File: config.mk
export PLATFORM = asap7
export DESIGN_NAME = acq_sram_arbiter
export DESIGN_NICKNAME = d
export VERILOG_FILES = /design/src/rtl/acq_sram_arbiter.sv
export SDC_FILE = /design/constraint.sdc
export NUM_CORES = 1
export LEC_CHECK = 0
export BUFFER_PORTS_ARGS = -buffer_cell BUFx4_ASAP7_75t_R
export CAP_MARGIN = 10
export CORE_MARGIN = 0.75
export CORE_UTILIZATION = 60
export CORNER = WC
export CTS_CLUSTER_DIAMETER = 30
export CTS_CLUSTER_SIZE = 20
export DETAILED_ROUTE_END_ITERATION = 8
export PLACE_DENSITY = 0.95
export SYNTH_ARGS = -nofsm -noshare
export SYNTH_HDL_FRONTEND = slang
export SYNTH_SLANG_ARGS = --single-unit
File: constraint.sdc
# times in ps, capacitances in fF
create_clock -name clock_i -period 1390 [get_ports clock_i]
set_input_delay 208.5 -clock clock_i [delete_from_list [all_inputs] [get_ports clock_i]]
set_output_delay 208.5 -clock clock_i [all_outputs]
set_load 10 [all_outputs]
File: src/rtl/acq_sram_arbiter.sv
// Single-port acquisition SRAM sequencer. DiscReader bytes (via a one-deep hold
// register) take priority over host read/write requests; each port has its own pointer.
module acq_sram_arbiter #(
    parameter int unsigned ADDR_WIDTH = 19,
    parameter int unsigned WR_CYCLES  = 2
) (
    input  logic                  clock_i,
    input  logic                  reset_ni,
    input  logic                  acq_wr_i,
    input  logic [7:0]            acq_data_i,
    input  logic                  acq_clr_i,
    input  logic                  host_addr_ld_i,
    input  logic [ADDR_WIDTH-1:0] host_addr_i,
    input  logic                  host_rd_i,
    input  logic                  host_wr_i,
    input  logic [7:0]            host_wdata_i,
    output logic [7:0]            host_rdata_o,
    output logic                  host_rdy_o,
    output logic                  host_busy_o,
    output logic [ADDR_WIDTH-1:0] acq_ptr_o,
    output logic                  ram_full_o,
    output logic                  acq_overrun_o,
    output logic [ADDR_WIDTH-1:0] sram_addr_o,
    output logic [7:0]            sram_dq_out_o,
    output logic                  sram_dq_oe_o,
    input  logic [7:0]            sram_dq_in_i,
    output logic                  sram_we_n_o,
    output logic                  sram_oe_n_o
);

    localparam int unsigned CNT_W = $clog2(WR_CYCLES + 2);
    localparam logic [CNT_W-1:0] WR_LAST = CNT_W'(WR_CYCLES - 1);
    localparam logic [CNT_W-1:0] RD_LAST = CNT_W'(1);
    localparam logic [ADDR_WIDTH-1:0] ADDR_LAST = '1;

    typedef enum logic [2:0] {
        IDLE    = 3'd0,
        ACQ_WR  = 3'd1,
        HOST_WR = 3'd2,
        HOST_RD = 3'd3,
        RECOVER = 3'd4
    } state_e;

    state_e                  state_q, state_d;
    logic [CNT_W-1:0]        cnt_q, cnt_d;
    logic                    acq_pend_q, acq_pend_d;
    logic [7:0]              acq_byte_q, acq_byte_d;
    logic                    acq_cancel_q, acq_cancel_d;
    logic [ADDR_WIDTH-1:0]   acq_ptr_q, acq_ptr_d;
    logic                    ram_full_q, ram_full_d;
    logic                    overrun_q, overrun_d;
    logic                    host_pend_q, host_pend_d;
    logic                    host_dir_wr_q, host_dir_wr_d;
    logic [7:0]              host_byte_q, host_byte_d;
    logic [ADDR_WIDTH-1:0]   host_ptr_q, host_ptr_d;
    logic                    host_busy_q, host_busy_d;
    logic                    host_rdy_q, host_rdy_d;
    logic [7:0]              host_rdata_q, host_rdata_d;
    logic [ADDR_WIDTH-1:0]   sram_addr_q, sram_addr_d;
    logic [7:0]              sram_dq_q, sram_dq_d;
    logic                    dq_oe_q, dq_oe_d;
    logic                    we_n_q, we_n_d;
    logic                    oe_n_q, oe_n_d;
    logic                    acq_consume;

    always_comb begin
        state_d       = state_q;
        cnt_d         = cnt_q;
        acq_pend_d    = acq_pend_q;
        acq_byte_d    = acq_byte_q;
        acq_cancel_d  = acq_cancel_q;
        acq_ptr_d     = acq_ptr_q;
        ram_full_d    = ram_full_q;
        overrun_d     = overrun_q;
        host_pend_d   = host_pend_q;
        host_dir_wr_d = host_dir_wr_q;
        host_byte_d   = host_byte_q;
        host_ptr_d    = host_ptr_q;
        host_busy_d   = host_busy_q;
        host_rdy_d    = 1'b0;
        host_rdata_d  = host_rdata_q;
        sram_addr_d   = sram_addr_q;
        sram_dq_d     = sram_dq_q;
        dq_oe_d       = dq_oe_q;
        we_n_d        = we_n_q;
        oe_n_d        = oe_n_q;
        acq_consume   = 1'b0;

        // SRAM sequencer; outputs are registered alongside the state they belong to
        unique case (state_q)
            IDLE: begin
                cnt_d = '0;
                if (acq_pend_q && !ram_full_q && !acq_clr_i) begin
                    acq_consume  = 1'b1;
                    acq_cancel_d = 1'b0;
                    state_d      = ACQ_WR;
                    sram_addr_d  = acq_ptr_q;
                    sram_dq_d    = acq_byte_q;
                    dq_oe_d      = 1'b1;
                    we_n_d       = 1'b0;
                end else if (host_pend_q) begin
                    host_pend_d = 1'b0;
                    sram_addr_d = host_ptr_q;
                    if (host_dir_wr_q) begin
                        state_d   = HOST_WR;
                        sram_dq_d = host_byte_q;
                        dq_oe_d   = 1'b1;
                        we_n_d    = 1'b0;
                    end else begin
                        state_d = HOST_RD;
                        oe_n_d  = 1'b0;
                    end
                end
            end
            ACQ_WR, HOST_WR: begin
                if (cnt_q == WR_LAST) begin
                    state_d = RECOVER;
                    cnt_d   = '0;
                    we_n_d  = 1'b1;
                    if (state_q == ACQ_WR) begin
                        if (!acq_cancel_q && !acq_clr_i) begin
                            acq_ptr_d = acq_ptr_q + ADDR_WIDTH'(1);
                            if (acq_ptr_q == ADDR_LAST) begin
                                ram_full_d = 1'b1;
                            end
                        end
                    end else begin
                        host_ptr_d  = host_ptr_q + ADDR_WIDTH'(1);
                        host_rdy_d  = 1'b1;
                        host_busy_d = 1'b0;
                    end
                end else begin
                    cnt_d = cnt_q + CNT_W'(1);
                end
            end
            HOST_RD: begin
                if (cnt_q == RD_LAST) begin
                    state_d      = IDLE;
                    cnt_d        = '0;
                    oe_n_d       = 1'b1;
                    host_rdata_d = sram_dq_in_i;
                    host_ptr_d   = host_ptr_q + ADDR_WIDTH'(1);
                    host_rdy_d   = 1'b1;
                    host_busy_d  = 1'b0;
                end else begin
                    cnt_d = cnt_q + CNT_W'(1);
                end
            end
            RECOVER: begin
                state_d = IDLE;
                dq_oe_d = 1'b0;
            end
            default: begin
                state_d = IDLE;
                we_n_d  = 1'b1;
                oe_n_d  = 1'b1;
                dq_oe_d = 1'b0;
            end
        endcase

        // Hold register: a byte that would land in a full RAM is dropped as overrun
        if (acq_consume) begin
            acq_pend_d = 1'b0;
        end
        if (acq_pend_q && ram_full_q) begin
            acq_pend_d = 1'b0;
            overrun_d  = 1'b1;
        end
        if (acq_wr_i) begin
            if (ram_full_q || (acq_pend_q && !acq_consume)) begin
                overrun_d = 1'b1;
            end else begin
                acq_pend_d = 1'b1;
                acq_byte_d = acq_data_i;
            end
        end
        if (acq_clr_i) begin
            acq_ptr_d  = '0;
            ram_full_d = 1'b0;
            overrun_d  = 1'b0;
            acq_pend_d = 1'b0;
            if (state_q == ACQ_WR) begin
                acq_cancel_d = 1'b1;
            end
        end

        // Host request capture; pointer load and strobes are ignored while busy
        if (!host_busy_q) begin
            if (host_addr_ld_i) begin
                host_ptr_d = host_addr_i;
            end
            if (host_wr_i || host_rd_i) begin
                host_pend_d   = 1'b1;
                host_busy_d   = 1'b1;
                host_dir_wr_d = host_wr_i;
                host_byte_d   = host_wdata_i;
            end
        end
    end

    always_ff @(posedge clock_i or negedge reset_ni) begin
        if (!reset_ni) begin
            state_q       <= IDLE;
            cnt_q         <= '0;
            acq_pend_q    <= 1'b0;
            acq_byte_q    <= '0;
            acq_cancel_q  <= 1'b0;
            acq_ptr_q     <= '0;
            ram_full_q    <= 1'b0;
            overrun_q     <= 1'b0;
            host_pend_q   <= 1'b0;
            host_dir_wr_q <= 1'b0;
            host_byte_q   <= '0;
            host_ptr_q    <= '0;
            host_busy_q   <= 1'b0;
            host_rdy_q    <= 1'b0;
            host_rdata_q  <= '0;
            sram_addr_q   <= '0;
            sram_dq_q     <= '0;
            dq_oe_q       <= 1'b0;
            we_n_q        <= 1'b1;
            oe_n_q        <= 1'b1;
        end else begin
            state_q       <= state_d;
            cnt_q         <= cnt_d;
            acq_pend_q    <= acq_pend_d;
            acq_byte_q    <= acq_byte_d;
            acq_cancel_q  <= acq_cancel_d;
            acq_ptr_q     <= acq_ptr_d;
            ram_full_q    <= ram_full_d;
            overrun_q     <= overrun_d;
            host_pend_q   <= host_pend_d;
            host_dir_wr_q <= host_dir_wr_d;
            host_byte_q   <= host_byte_d;
            host_ptr_q    <= host_ptr_d;
            host_busy_q   <= host_busy_d;
            host_rdy_q    <= host_rdy_d;
            host_rdata_q  <= host_rdata_d;
            sram_addr_q   <= sram_addr_d;
            sram_dq_q     <= sram_dq_d;
            dq_oe_q       <= dq_oe_d;
            we_n_q        <= we_n_d;
            oe_n_q        <= oe_n_d;
        end
    end

    assign host_rdata_o  = host_rdata_q;
    assign host_rdy_o    = host_rdy_q;
    assign host_busy_o   = host_busy_q;
    assign acq_ptr_o     = acq_ptr_q;
    assign ram_full_o    = ram_full_q;
    assign acq_overrun_o = overrun_q;
    assign sram_addr_o   = sram_addr_q;
    assign sram_dq_out_o = sram_dq_q;
    assign sram_dq_oe_o  = dq_oe_q;
    assign sram_we_n_o   = we_n_q;
    assign sram_oe_n_o   = oe_n_q;

endmodule

==> results of run 1 <==
[per-layer routing]
layer  vias up  share of wire [%]
M7           -                  0
M6           0               0.12
M5           2                2.4
M4          58                 11
M3         476                 52
M2        3169                 34
M1        2204                  -
[state kept, by name, indices dropped and copies added (netlist names), 2 cells and up]
register and count:
host_ptr_q 19, host_byte_q 8, sram_dq_out_o 8, acq_byte_q 8, state_q 3, sram_addr_o 19, cnt_q 2, host_rdata_o 8
acq_ptr_o 19
[critical path, stage by stage]
cell,delay (ps)
BUFx4,52
INVx1,108
AND3x1,141
OA21x2,155
OA211x2,73
OR2x2,29
[stage by stage]
| stage | instances | cell area (sq um) | total power [uW] |
|---|---|---|---|
| finish | 864 | 99.8 | 353 |
| detailed placement | 850 | 98.0 | 314 |
| CTS | 864 | 99.8 | 352 |
| floorplan | 687 | 86.8 | 278 |
| global route | 864 | 99.8 | 363 |
| global placement | 850 | 98.0 | 311 |
[cells in the mapped netlist (all sizes together)]
| cell | n | area [sq um] |
|---|---|---|
| AND2 | 18 | 1.57 |
| OR2 | 24 | 2.10 |
| OA21 | 23 | 2.35 |
| AOI21 | 14 | 1.63 |
| OAI21 | 12 | 1.40 |
| BUF | 36 | 2.71 |
| AO21 | 55 | 4.83 |
| NOR2 | 58 | 5.07 |
| AO32 | 3 | 0.350 |
| INV | 76 | 3.32 |
| AOI211 | 3 | 0.525 |
| TIEHI | 1 | 0.0437 |
| NOR3 | 1 | 0.160 |
| AND3 | 27 | 2.36 |
| AND5 | 4 | 0.467 |
| AO33 | 2 | 0.292 |
| AND4 | 2 | 0.204 |
| AO31 | 1 | 0.233 |
| OA22 | 1 | 0.146 |
| DFFASRHQN | 105 | 39.8 |
| XOR2 | 11 | 1.76 |
| OA211 | 18 | 2.10 |
| OR4 | 20 | 2.04 |
| NAND2 | 36 | 3.15 |
| OR3 | 19 | 1.66 |
| OR5 | 5 | 0.583 |
| NAND3 | 1 | 0.160 |
| XNOR2 | 6 | 0.977 |
| AOI221 | 1 | 0.204 |
[path summary, 6_finish.rpt]
check                                   from         endpoint  slack (ps)  cells past startpoint
worst max-delay path               acq_clr_i   sram_addr_o[4]         673                      6
worst min-delay path            sram_dq_oe_o     sram_dq_oe_o          85                      1
worst max register to register    ram_full_o  sram_addr_o[11]         817                      6
worst min register to register  sram_dq_oe_o     sram_dq_oe_o          85                      1
max in group asynchronous           reset_ni       acq_pend_q        1038                      2
min in group asynchronous           reset_ni   sram_addr_o[5]         139                      1
[cell families (layout without fill, tap and decap cells)]
logic type,count (synthesis),in the layout,share of synthesized area (%)
DFF,105,105,48.4
and+or+nand+nor,215,215,23.8
other,1,105,0.0532
AOI/OAI and AO/OA,133,133,17.1
buffers and inverters,112,203,7.34
xor gates and xnor gates,17,17,3.33
[power by group through the flow]
stage	Clock (uW)	Combinational, uW	Sequential [uW]
floorplan	0	158	120
global placement	0	182	129
detailed placement	0	184	130
CTS	39.5	185	128
global route	41.4	192	130
finish	39.3	185	128
[final cells by class]
class,count,area [sq um]
clock buffer,13,1.68
clock inverter,1,0.0875
fill,648,35.6
inverter,76,3.32
multi-input combinational,365,36.3
sequential,105,39.8
tap,86,2.51
tie,105,4.59
timing repair buffer,113,11.5
==> out/qor.yml, run 1 <==
status:
  status: "finished clean"
pwr:
  p_sw_share_pct: 43.7
  p_leak_uw: 1.00
  p_int_uw: 198
  pwr-share-comb_pct: 52.4
  power_per_cell_area_nw_per_um2: 3530
  seq_power_share_pct: 36.4
  p_switching_uw: 154
  clkPwrFrac_pct: 11.1
  ir_drop_v: 0.00120
route:
  ant_nets: 0
  wl_per_cell_um: 1.87
  drt-m2-wl_um: 546
  drt_pre_antenna_iters: 4
  dr_wl_m3_um: 848
  viasPerCell: 6.84
  drc_errors: 0
  wl_m4_um: 182
  dr_total_vias: 5909
  drt_wl_total_mm: 1.62
  drtIter0Drc: 187
synth:
  ys_seq_area_share_pct: 48.4
  synth-seq-cells: 105
  ys_warn_count: 1
  synth.avg_cell_area_sq_um: 0.141
  synth_area_sq_um: 82.2
  synth_cells: 583
  ys_types: 33
global_routing:
  grt_pass1_wl_mm: 2.65
  grtUsagem2_pct: 26.1
  use_m4_pct: 2.70
  grt-ovfl-total: 0
  grt_max_degree: 56
  grt_pass1_vias: 5609
  use_m3_pct: 24.5
  track_usage_pct: 11.5
  busiest_layer: "M2"
clock_network:
  clk_path_buf_depth: 2
  cts-buffers-inserted: 9
  clock_sinks: 105
  post_cts_resized: 0
  clock-root-buffer: "BUFx4"
  cts_tree: "built"
  postCtsHoldBufs: 0
  insertion_delay_ps: 97
  clkTransAtPathRegs_ps: 42
  htreeDepth: 3
  postCtsSetupRepairBufs: 0
sta:
  hold_slack_ps: 85.1
  setup_violations: 0
  rsz0062_at_grt: "false"
  fin_setup_tns_ps: 0
  finalCritPeriodShare_pct: 51.6
  finalWorstSetupSlack_ps: 673
  fin_crit_ps: 717
  slew_headroom_pct: 25.1
  hold_viol_final: 0
  tightestPinTransition_ps: 240
  finalMaxSlewViolations: 0
  clock_skew_ps: 7.43
  max_freq_mhz: 1400
placement:
  place_ws_ps: 585
  port_buffers: 110
  routabilityCongestion: 0.580
  hpwl_mm: 1.23
floorplanning:
  dieArea_sq_um: 174
  initial_utilization_pct: 60.7
  die_w_um: 13.2
  num_rows: 43
  num_io_pins: 111
  fp.dieH_um: 13.2
  coreArea_sq_um: 135
final_layout:
  layout_common_cells: "BUFx4, DFFASRHQNx1, TIEHIx1"
  final_nets: 825
  diodes: 0
  utilization_pct: 73.7
  layout-drive-gt1-share_pct: 29.7
  syn2layout_area_growth_pct: 21.4
  final_common_cell: "BUFx4"
critical_path:
  path_max_fanout: 38
  worst_ep_arrival_time_ps: 784
  crit_type: "in2reg"
  critPathCaptureType: "register"
  start_kind: "primary input"
  required_ps: 1457
worst_hold_path:
  min_path_type: "reg2reg"
job:
  drv_cap: 0
Power figures use the tool's default switching activity.
==> run 2, diff against run 1 <==
--- a/config.mk
+++ b/config.mk
@@ -8,12 +8,12 @@
 export BUFFER_PORTS_ARGS = -buffer_cell BUFx4_ASAP7_75t_R
 export CAP_MARGIN = 10
 export CORE_MARGIN = 0.75
-export CORE_UTILIZATION = 60
+export CORE_UTILIZATION = 52
 export CORNER = WC
 export CTS_CLUSTER_DIAMETER = 30
 export CTS_CLUSTER_SIZE = 20
 export DETAILED_ROUTE_END_ITERATION = 8
-export PLACE_DENSITY = 0.95
+export PLACE_DENSITY = 0.9
 export SYNTH_ARGS = -nofsm -noshare
 export SYNTH_HDL_FRONTEND = slang
 export SYNTH_SLANG_ARGS = --single-unit
==> constraint.sdc (replaced) <==
# times in ps, capacitances in fF
create_clock -name clock_i -period 640 [get_ports clock_i]
set_input_delay 96 -clock clock_i [delete_from_list [all_inputs] [get_ports clock_i]]
set_output_delay 96 -clock clock_i [all_outputs]
set_load 10 [all_outputs]
==> run 2 against run 1 <==
Against the previous run: clock skew down 0.87 ps; worst setup slack worse by 550 ps; final cell count is 1.5% higher; final area rose by 0.56%; worst hold slack worse by 54 ps; via count down 0.34%; largest power group unchanged; register-to-register slack got worse by 700 ps; die area is 14% higher; clock-buffer cell count shrank 1; clock power increased by 100%; sequential power rose by 110%; core utilization is 9.2 points lower.
==> out/qor.yml, run 2 (synthesis results as in run 1) <==
route:
  dr_total_vias: 5889
  ant_nets: 0
  drt_pre_antenna_iters: 4
  viasPerCell: 6.71
  wl_per_cell_um: 1.82
  drc_errors: 0
  drtIter0Drc: 166
  drt_wl_total_mm: 1.60
critical_path:
  required_ps: 733
  critPathCaptureType: "register"
  r2r-end: "sram_addr_o[15]"
  reg2reg_slack_ps: 120
  crit_type: "reg2reg"
  worst_ep_arrival_time_ps: 613
  path_max_fanout: 28
  start_kind: "register"
  r2r_start: "state_q[2]"
  r2r_cells: 5
pwr:
  seq_power_share_pct: 35.7
  p_leak_uw: 1.01
  clkPwrFrac_pct: 10.5
  pwr-share-comb_pct: 53.8
  ir_drop_v: 0.00201
  p_sw_share_pct: 43.9
  p_int_uw: 425
  p_switching_uw: 333
  power_per_cell_area_nw_per_um2: 7560
floorplanning:
  fp.dieH_um: 14.1
  num_io_pins: 111
  die_w_um: 14.1
  coreArea_sq_um: 156
  num_rows: 46
  initial_utilization_pct: 52.8
  dieArea_sq_um: 198
clock_network:
  clkTransAtPathRegs_ps: 42
  cts-buffers-inserted: 9
  post_cts_resized: 0
  postCtsHoldBufs: 0
  cts_tree: "built"
  insertion_delay_ps: 97
  clk_path_buf_depth: 2
  clock-root-buffer: "BUFx4"
  htreeDepth: 3
  postCtsSetupRepairBufs: 0
  clock_sinks: 105
sta:
  clock_skew_ps: 6.56
  finalCritPeriodShare_pct: 81.3
  hold_viol_final: 0
  rsz0062_at_grt: "false"
  slew_headroom_pct: 27.2
  tightestPinTransition_ps: 233
  max_freq_mhz: 1920
  setup_violations: 0
  fin_setup_tns_ps: 0
  fin_crit_ps: 520
  finalMaxSlewViolations: 0
  hold_slack_ps: 31.5
  finalWorstSetupSlack_ps: 120
worst_hold_path:
  hp-start: "acq_clr_i"
  min_path_type: "in2reg"
  min_to: "acq_ptr_o[16]"
  hold_path_depth: 2
global_routing:
  grt_max_degree: 65
  track_usage_pct: 10.1
  grt_pass1_vias: 5313
  grt-ovfl-total: 0
  grt_pass1_wl_mm: 2.56
status:
  status: "finished clean"
placement:
  place_ws_ps: 126
  routabilityCongestion: 0.563
  port_buffers: 110
  hpwl_mm: 1.20
final_layout:
  final_common_cell: "BUFx4"
  syn2layout_area_growth_pct: 22.0
  layout_common_cells: "BUFx4, DFFASRHQNx1, TIEHIx1"
  final_nets: 832
  layout-drive-gt1-share_pct: 30.3
  diodes: 0
job:
  drv_cap: 0
run 2: cell types whose count changed in the layout (fill, tap and decap cells not counted), sizes merged:
cell and change:
INV +1, BUF +6
run 2: worst max path at each step:
stage	endpoint	from	slack (ps)	depth (start not counted)
2_1_floorplan	sram_addr_o[6]	ram_full_o	159	7
3_5_place_dp	acq_byte_q[3]	acq_clr_i	126	7
4_1_cts	sram_addr_o[5]	state_q[2]	126	5
5_1_grt	sram_addr_o[5]	state_q[2]	102	5
6_report	sram_addr_o[15]	state_q[2]	120	5
3_3_place_gp	sram_addr_o[5]	state_q[2]	130	5
run 2: power by group through the flow:
stage / Clock [uW] / Combinational, uW / Sequential [uW]
after CTS: 80.2 / 409 / 271
after global routing: 84.4 / 424 / 275
final: 79.4 / 409 / 271
after floorplan: 0 / 343 / 260
after global placement: 0 / 404 / 274
after detailed placement: 0 / 407 / 274
run 2: per-layer routing:
layer / routed length [um] / vias to the layer above / global-route usage [%]
M7: 0 / - / 0
M6: 0 / 0 / 0
M5: 54 / 0 / 3.51
M4: 169 / 63 / 2.48
M3: 793 / 429 / 20.3
M2: 580 / 3179 / 23.6
M1: - / 2218 / -
run 2: final cells by class:
class                   count  area [sq um]
well taps                  92          2.68
fillers                   783          55.3
multi-input cells         365          36.3
inverters                  76          3.32
tie cells                 105          4.59
flip-flops and latches    105          39.8
repair buffers            120          12.0
clock inverters             2         0.160
clock buffers              12          1.44
run 2: through the flow:
step                      std cells  utilization (%)  power [uW]  cell area, sq um
after floorplan                 687                -         603              86.8
after global placement          863             63.5         677              98.7
after detailed placement        863             63.5         682              98.7
after CTS                       877             64.5         760               100
after global routing            877             64.5         784               100
final                           877             64.5         759               100
run 2: worst max-delay path, stage by stage (launching register included):
cell	delay, ps
DFFASRHQNx1	141
AND3x1	95
OA21x2	108
BUFx2	94
NOR2x1	31
OR2x2	39
==> run 3, diff against run 2 <==
--- a/config.mk
+++ b/config.mk
@@ -5,6 +5,7 @@
 export SDC_FILE = /design/constraint.sdc
 export NUM_CORES = 1
 export LEC_CHECK = 0
+export ABC_AREA = 1
 export BUFFER_PORTS_ARGS = -buffer_cell BUFx4_ASAP7_75t_R
 export CAP_MARGIN = 10
 export CORE_MARGIN = 0.75
==> constraint.sdc (replaced) <==
# times in ps, capacitances in fF
create_clock -name clock_i -period 467 [get_ports clock_i]
set_input_delay 70.05 -clock clock_i [delete_from_list [all_inputs] [get_ports clock_i]]
set_output_delay 70.05 -clock clock_i [all_outputs]
set_load 10 [all_outputs]
==> run 3 against run 2 <==
Against the previous run: the flow now finishes with violations (hold timing); flip-flop and latch count unchanged; fmax increased by 16%; clock skew increased by 1.4 ps; largest cell class unchanged; largest power group unchanged.
==> out/qor.yml, run 3 <==
status:
  status: "complete, but fails checks"
  violations: "hold timing"
global_routing:
  grt_max_degree: 53
  grt_pass1_vias: 5861
  track_usage_pct: 10.4
  use_m3_pct: 20.2
  grt-ovfl-total: 0
  grtUsagem2_pct: 25.2
  grt_pass1_wl_mm: 2.81
  use_m4_pct: 1.75
  busiest_layer: "M2"
critical_path:
  start_kind: "register"
  crit_type: "reg2reg"
  slowest_stage: "DFFASRHQNx1"
  required_ps: 538
  critPathCaptureType: "register"
  critPathMaxStageDelay_ps: 126
  crit_buf_inv: 2
  worst_ep_arrival_time_ps: 518
  cp_common_cell: "NAND3x1"
  crit_family: "simple AND/OR/NAND/NOR gates"
  worstPathCellList: "BUFx3 > NAND3x1 > OAI21x1 > NAND3x1 > INVx2 > NAND3x1 > NOR2x1 > NOR2x1"
  path_max_fanout: 4
synth:
  synthTopCellsByCount: "DFFASRHQNx1, INVx1, AO21x1, AND3x1, NOR2x1"
  yosysTopAreaCell: "DFFASRHQNx1"
  synth_area_leaders: "DFFASRHQNx1, AO21x1, AND3x1"
  ys_types: 36
  synth_cells: 634
  synth_area_sq_um: 86.8
  synthArstFlopShare_pct: 100
  ys.flop_type: "DFFASRHQNx1"
  ys_warn_count: 1
  synth-seq-cells: 105
  synth.avg_cell_area_sq_um: 0.137
  synth_most_common_cell: "DFFASRHQNx1"
  synth_top_area_share_pct: 45.9
  ys_seq_area_share_pct: 45.9
clock_network:
  clkTransAtPathRegs_ps: 45
  insertion_delay_ps: 98
  clock_sinks: 105
  cts-buffers-inserted: 9
  cts_tree: "built"
  htreeDepth: 3
  clk_path_buf_depth: 2
  clock-root-buffer: "BUFx4"
floorplanning:
  initial_utilization_pct: 53.0
  num_rows: 47
  num_io_pins: 111
  coreArea_sq_um: 164
  fp.dieH_um: 14.4
  dieArea_sq_um: 208
  die_w_um: 14.4
sta:
  hold_slack_ps: -3.44
  rsz0062_at_grt: "false"
  fin_crit_ps: 448
  tightestPinTransition_ps: 223
  slew_headroom_pct: 30.3
  hold_viol_final: 1
  finalWorstSetupSlack_ps: 19.4
  setup_violations: 0
  clock_skew_ps: 7.92
  finalCritPeriodShare_pct: 95.8
  finalMaxSlewViolations: 0
  max_freq_mhz: 2230
  fin_setup_tns_ps: 0
route:
  drc_errors: 0
  ant_nets: 0
  drtIter0Drc: 217
  drt_wl_total_mm: 1.72
  wl_per_cell_um: 1.80
  dr_total_vias: 6353
  drt_pre_antenna_iters: 2
  viasPerCell: 6.63
worst_hold_path:
  min_path_type: "in2async"
final_layout:
  syn2layout_area_growth_pct: 23.0
  final_nets: 909
  final_common_cell: "BUFx4"
  layout-drive-gt1-share_pct: 24.8
  layout_common_cells: "BUFx4, DFFASRHQNx1, TIEHIx1"
  diodes: 0
pwr:
  ir_drop_v: 0.00284
  power_per_cell_area_nw_per_um2: 9460
  p_leak_uw: 1.08
placement:
  hpwl_mm: 1.35
  port_buffers: 110
  routabilityCongestion: 0.571
  place_ws_ps: 19.8
job:
  drv_cap: 0
-- run 3: path summary, 6_finish.rpt --
path | slack [ps] | cells after the start | endpoint | start
setup / recovery | 19 | 8 | acq_ptr_o[17] | state_q[1]
hold / removal | -3 | 1 | sram_dq_out_o[6] | reset_ni
setup reg to reg | 19 | 8 | acq_ptr_o[17] | state_q[1]
hold reg to reg | 83 | 1 | sram_we_n_o | sram_we_n_o
max in group asynchronous | 306 | 2 | host_ptr_q[12] | reset_ni
min in group clock_i | 8 | 3 | host_ptr_q[16] | host_addr_i[16]
-- run 3: stage by stage --
step	utilization [%]	instances	total power (uW)	area (sq um)
after floorplan	-	738	780	91.3
after global placement	63.7	935	882	104
after detailed placement	63.7	935	890	104
after CTS	64.8	951	1010	106
after global routing	65.2	958	1040	107
final	65.2	958	1010	107
-- run 3: cell families (layout without fill, tap and decap cells) --
| kind of cell | count (synthesis) | after routing | share of synthesized area, % |
|---|---|---|---|
| other | 1 | 105 | 0.0504 |
| AO/OA/AOI/OAI | 173 | 173 | 21.8 |
| flip-flops | 105 | 105 | 45.9 |
| buffers and inverters | 137 | 263 | 8.92 |
| XOR/XNOR | 3 | 3 | 0.555 |
| AND/OR/NAND/NOR | 215 | 215 | 22.8 |
-- run 3: worst register-to-register path, stage delays in order, from the launching register on --
cell and delay (ps):
DFFASRHQNx1 126, BUFx3 46, NAND3x1 40, OAI21x1 38, NAND3x1 61, INVx2 37
NAND3x1 32, NOR2x1 24, NOR2x1 19
-- run 3: area by class of cell --
cell class / count / area [sq um]
fillers: 837 / 57.0
inverters: 107 / 4.88
clock buffers: 13 / 1.68
multi-input cells: 391 / 39.2
clock inverters: 3 / 0.233
flip-flops and latches: 105 / 39.8
repair buffers: 140 / 13.6
tie cells: 105 / 4.59
well taps: 94 / 2.74
-- run 3: repair_timing --
action	4_1_cts	5_1_grt
hold buffers	0	6
endpoints found under the hold margin	0	6
endpoints found under the setup margin	0	4
gates resized for setup	0	3
setup buffers	0	1
-- run 3: layer usage --
metal / routed length [um] / share of wire (%)
M7: 0 / 0
M6: 0 / 0
M5: 67 / 3.9
M4: 169 / 9.8
M3: 842 / 49
M2: 639 / 37
-- run 3: report_power, final --
group	leakage [uW]	internal (uW)	total, uW	switching, uW
sequential	0.232	287	341	53.6
combinational	0.815	206	546	340
clock	0.0335	54.8	122	67.6
total	1.08	548	1010	461
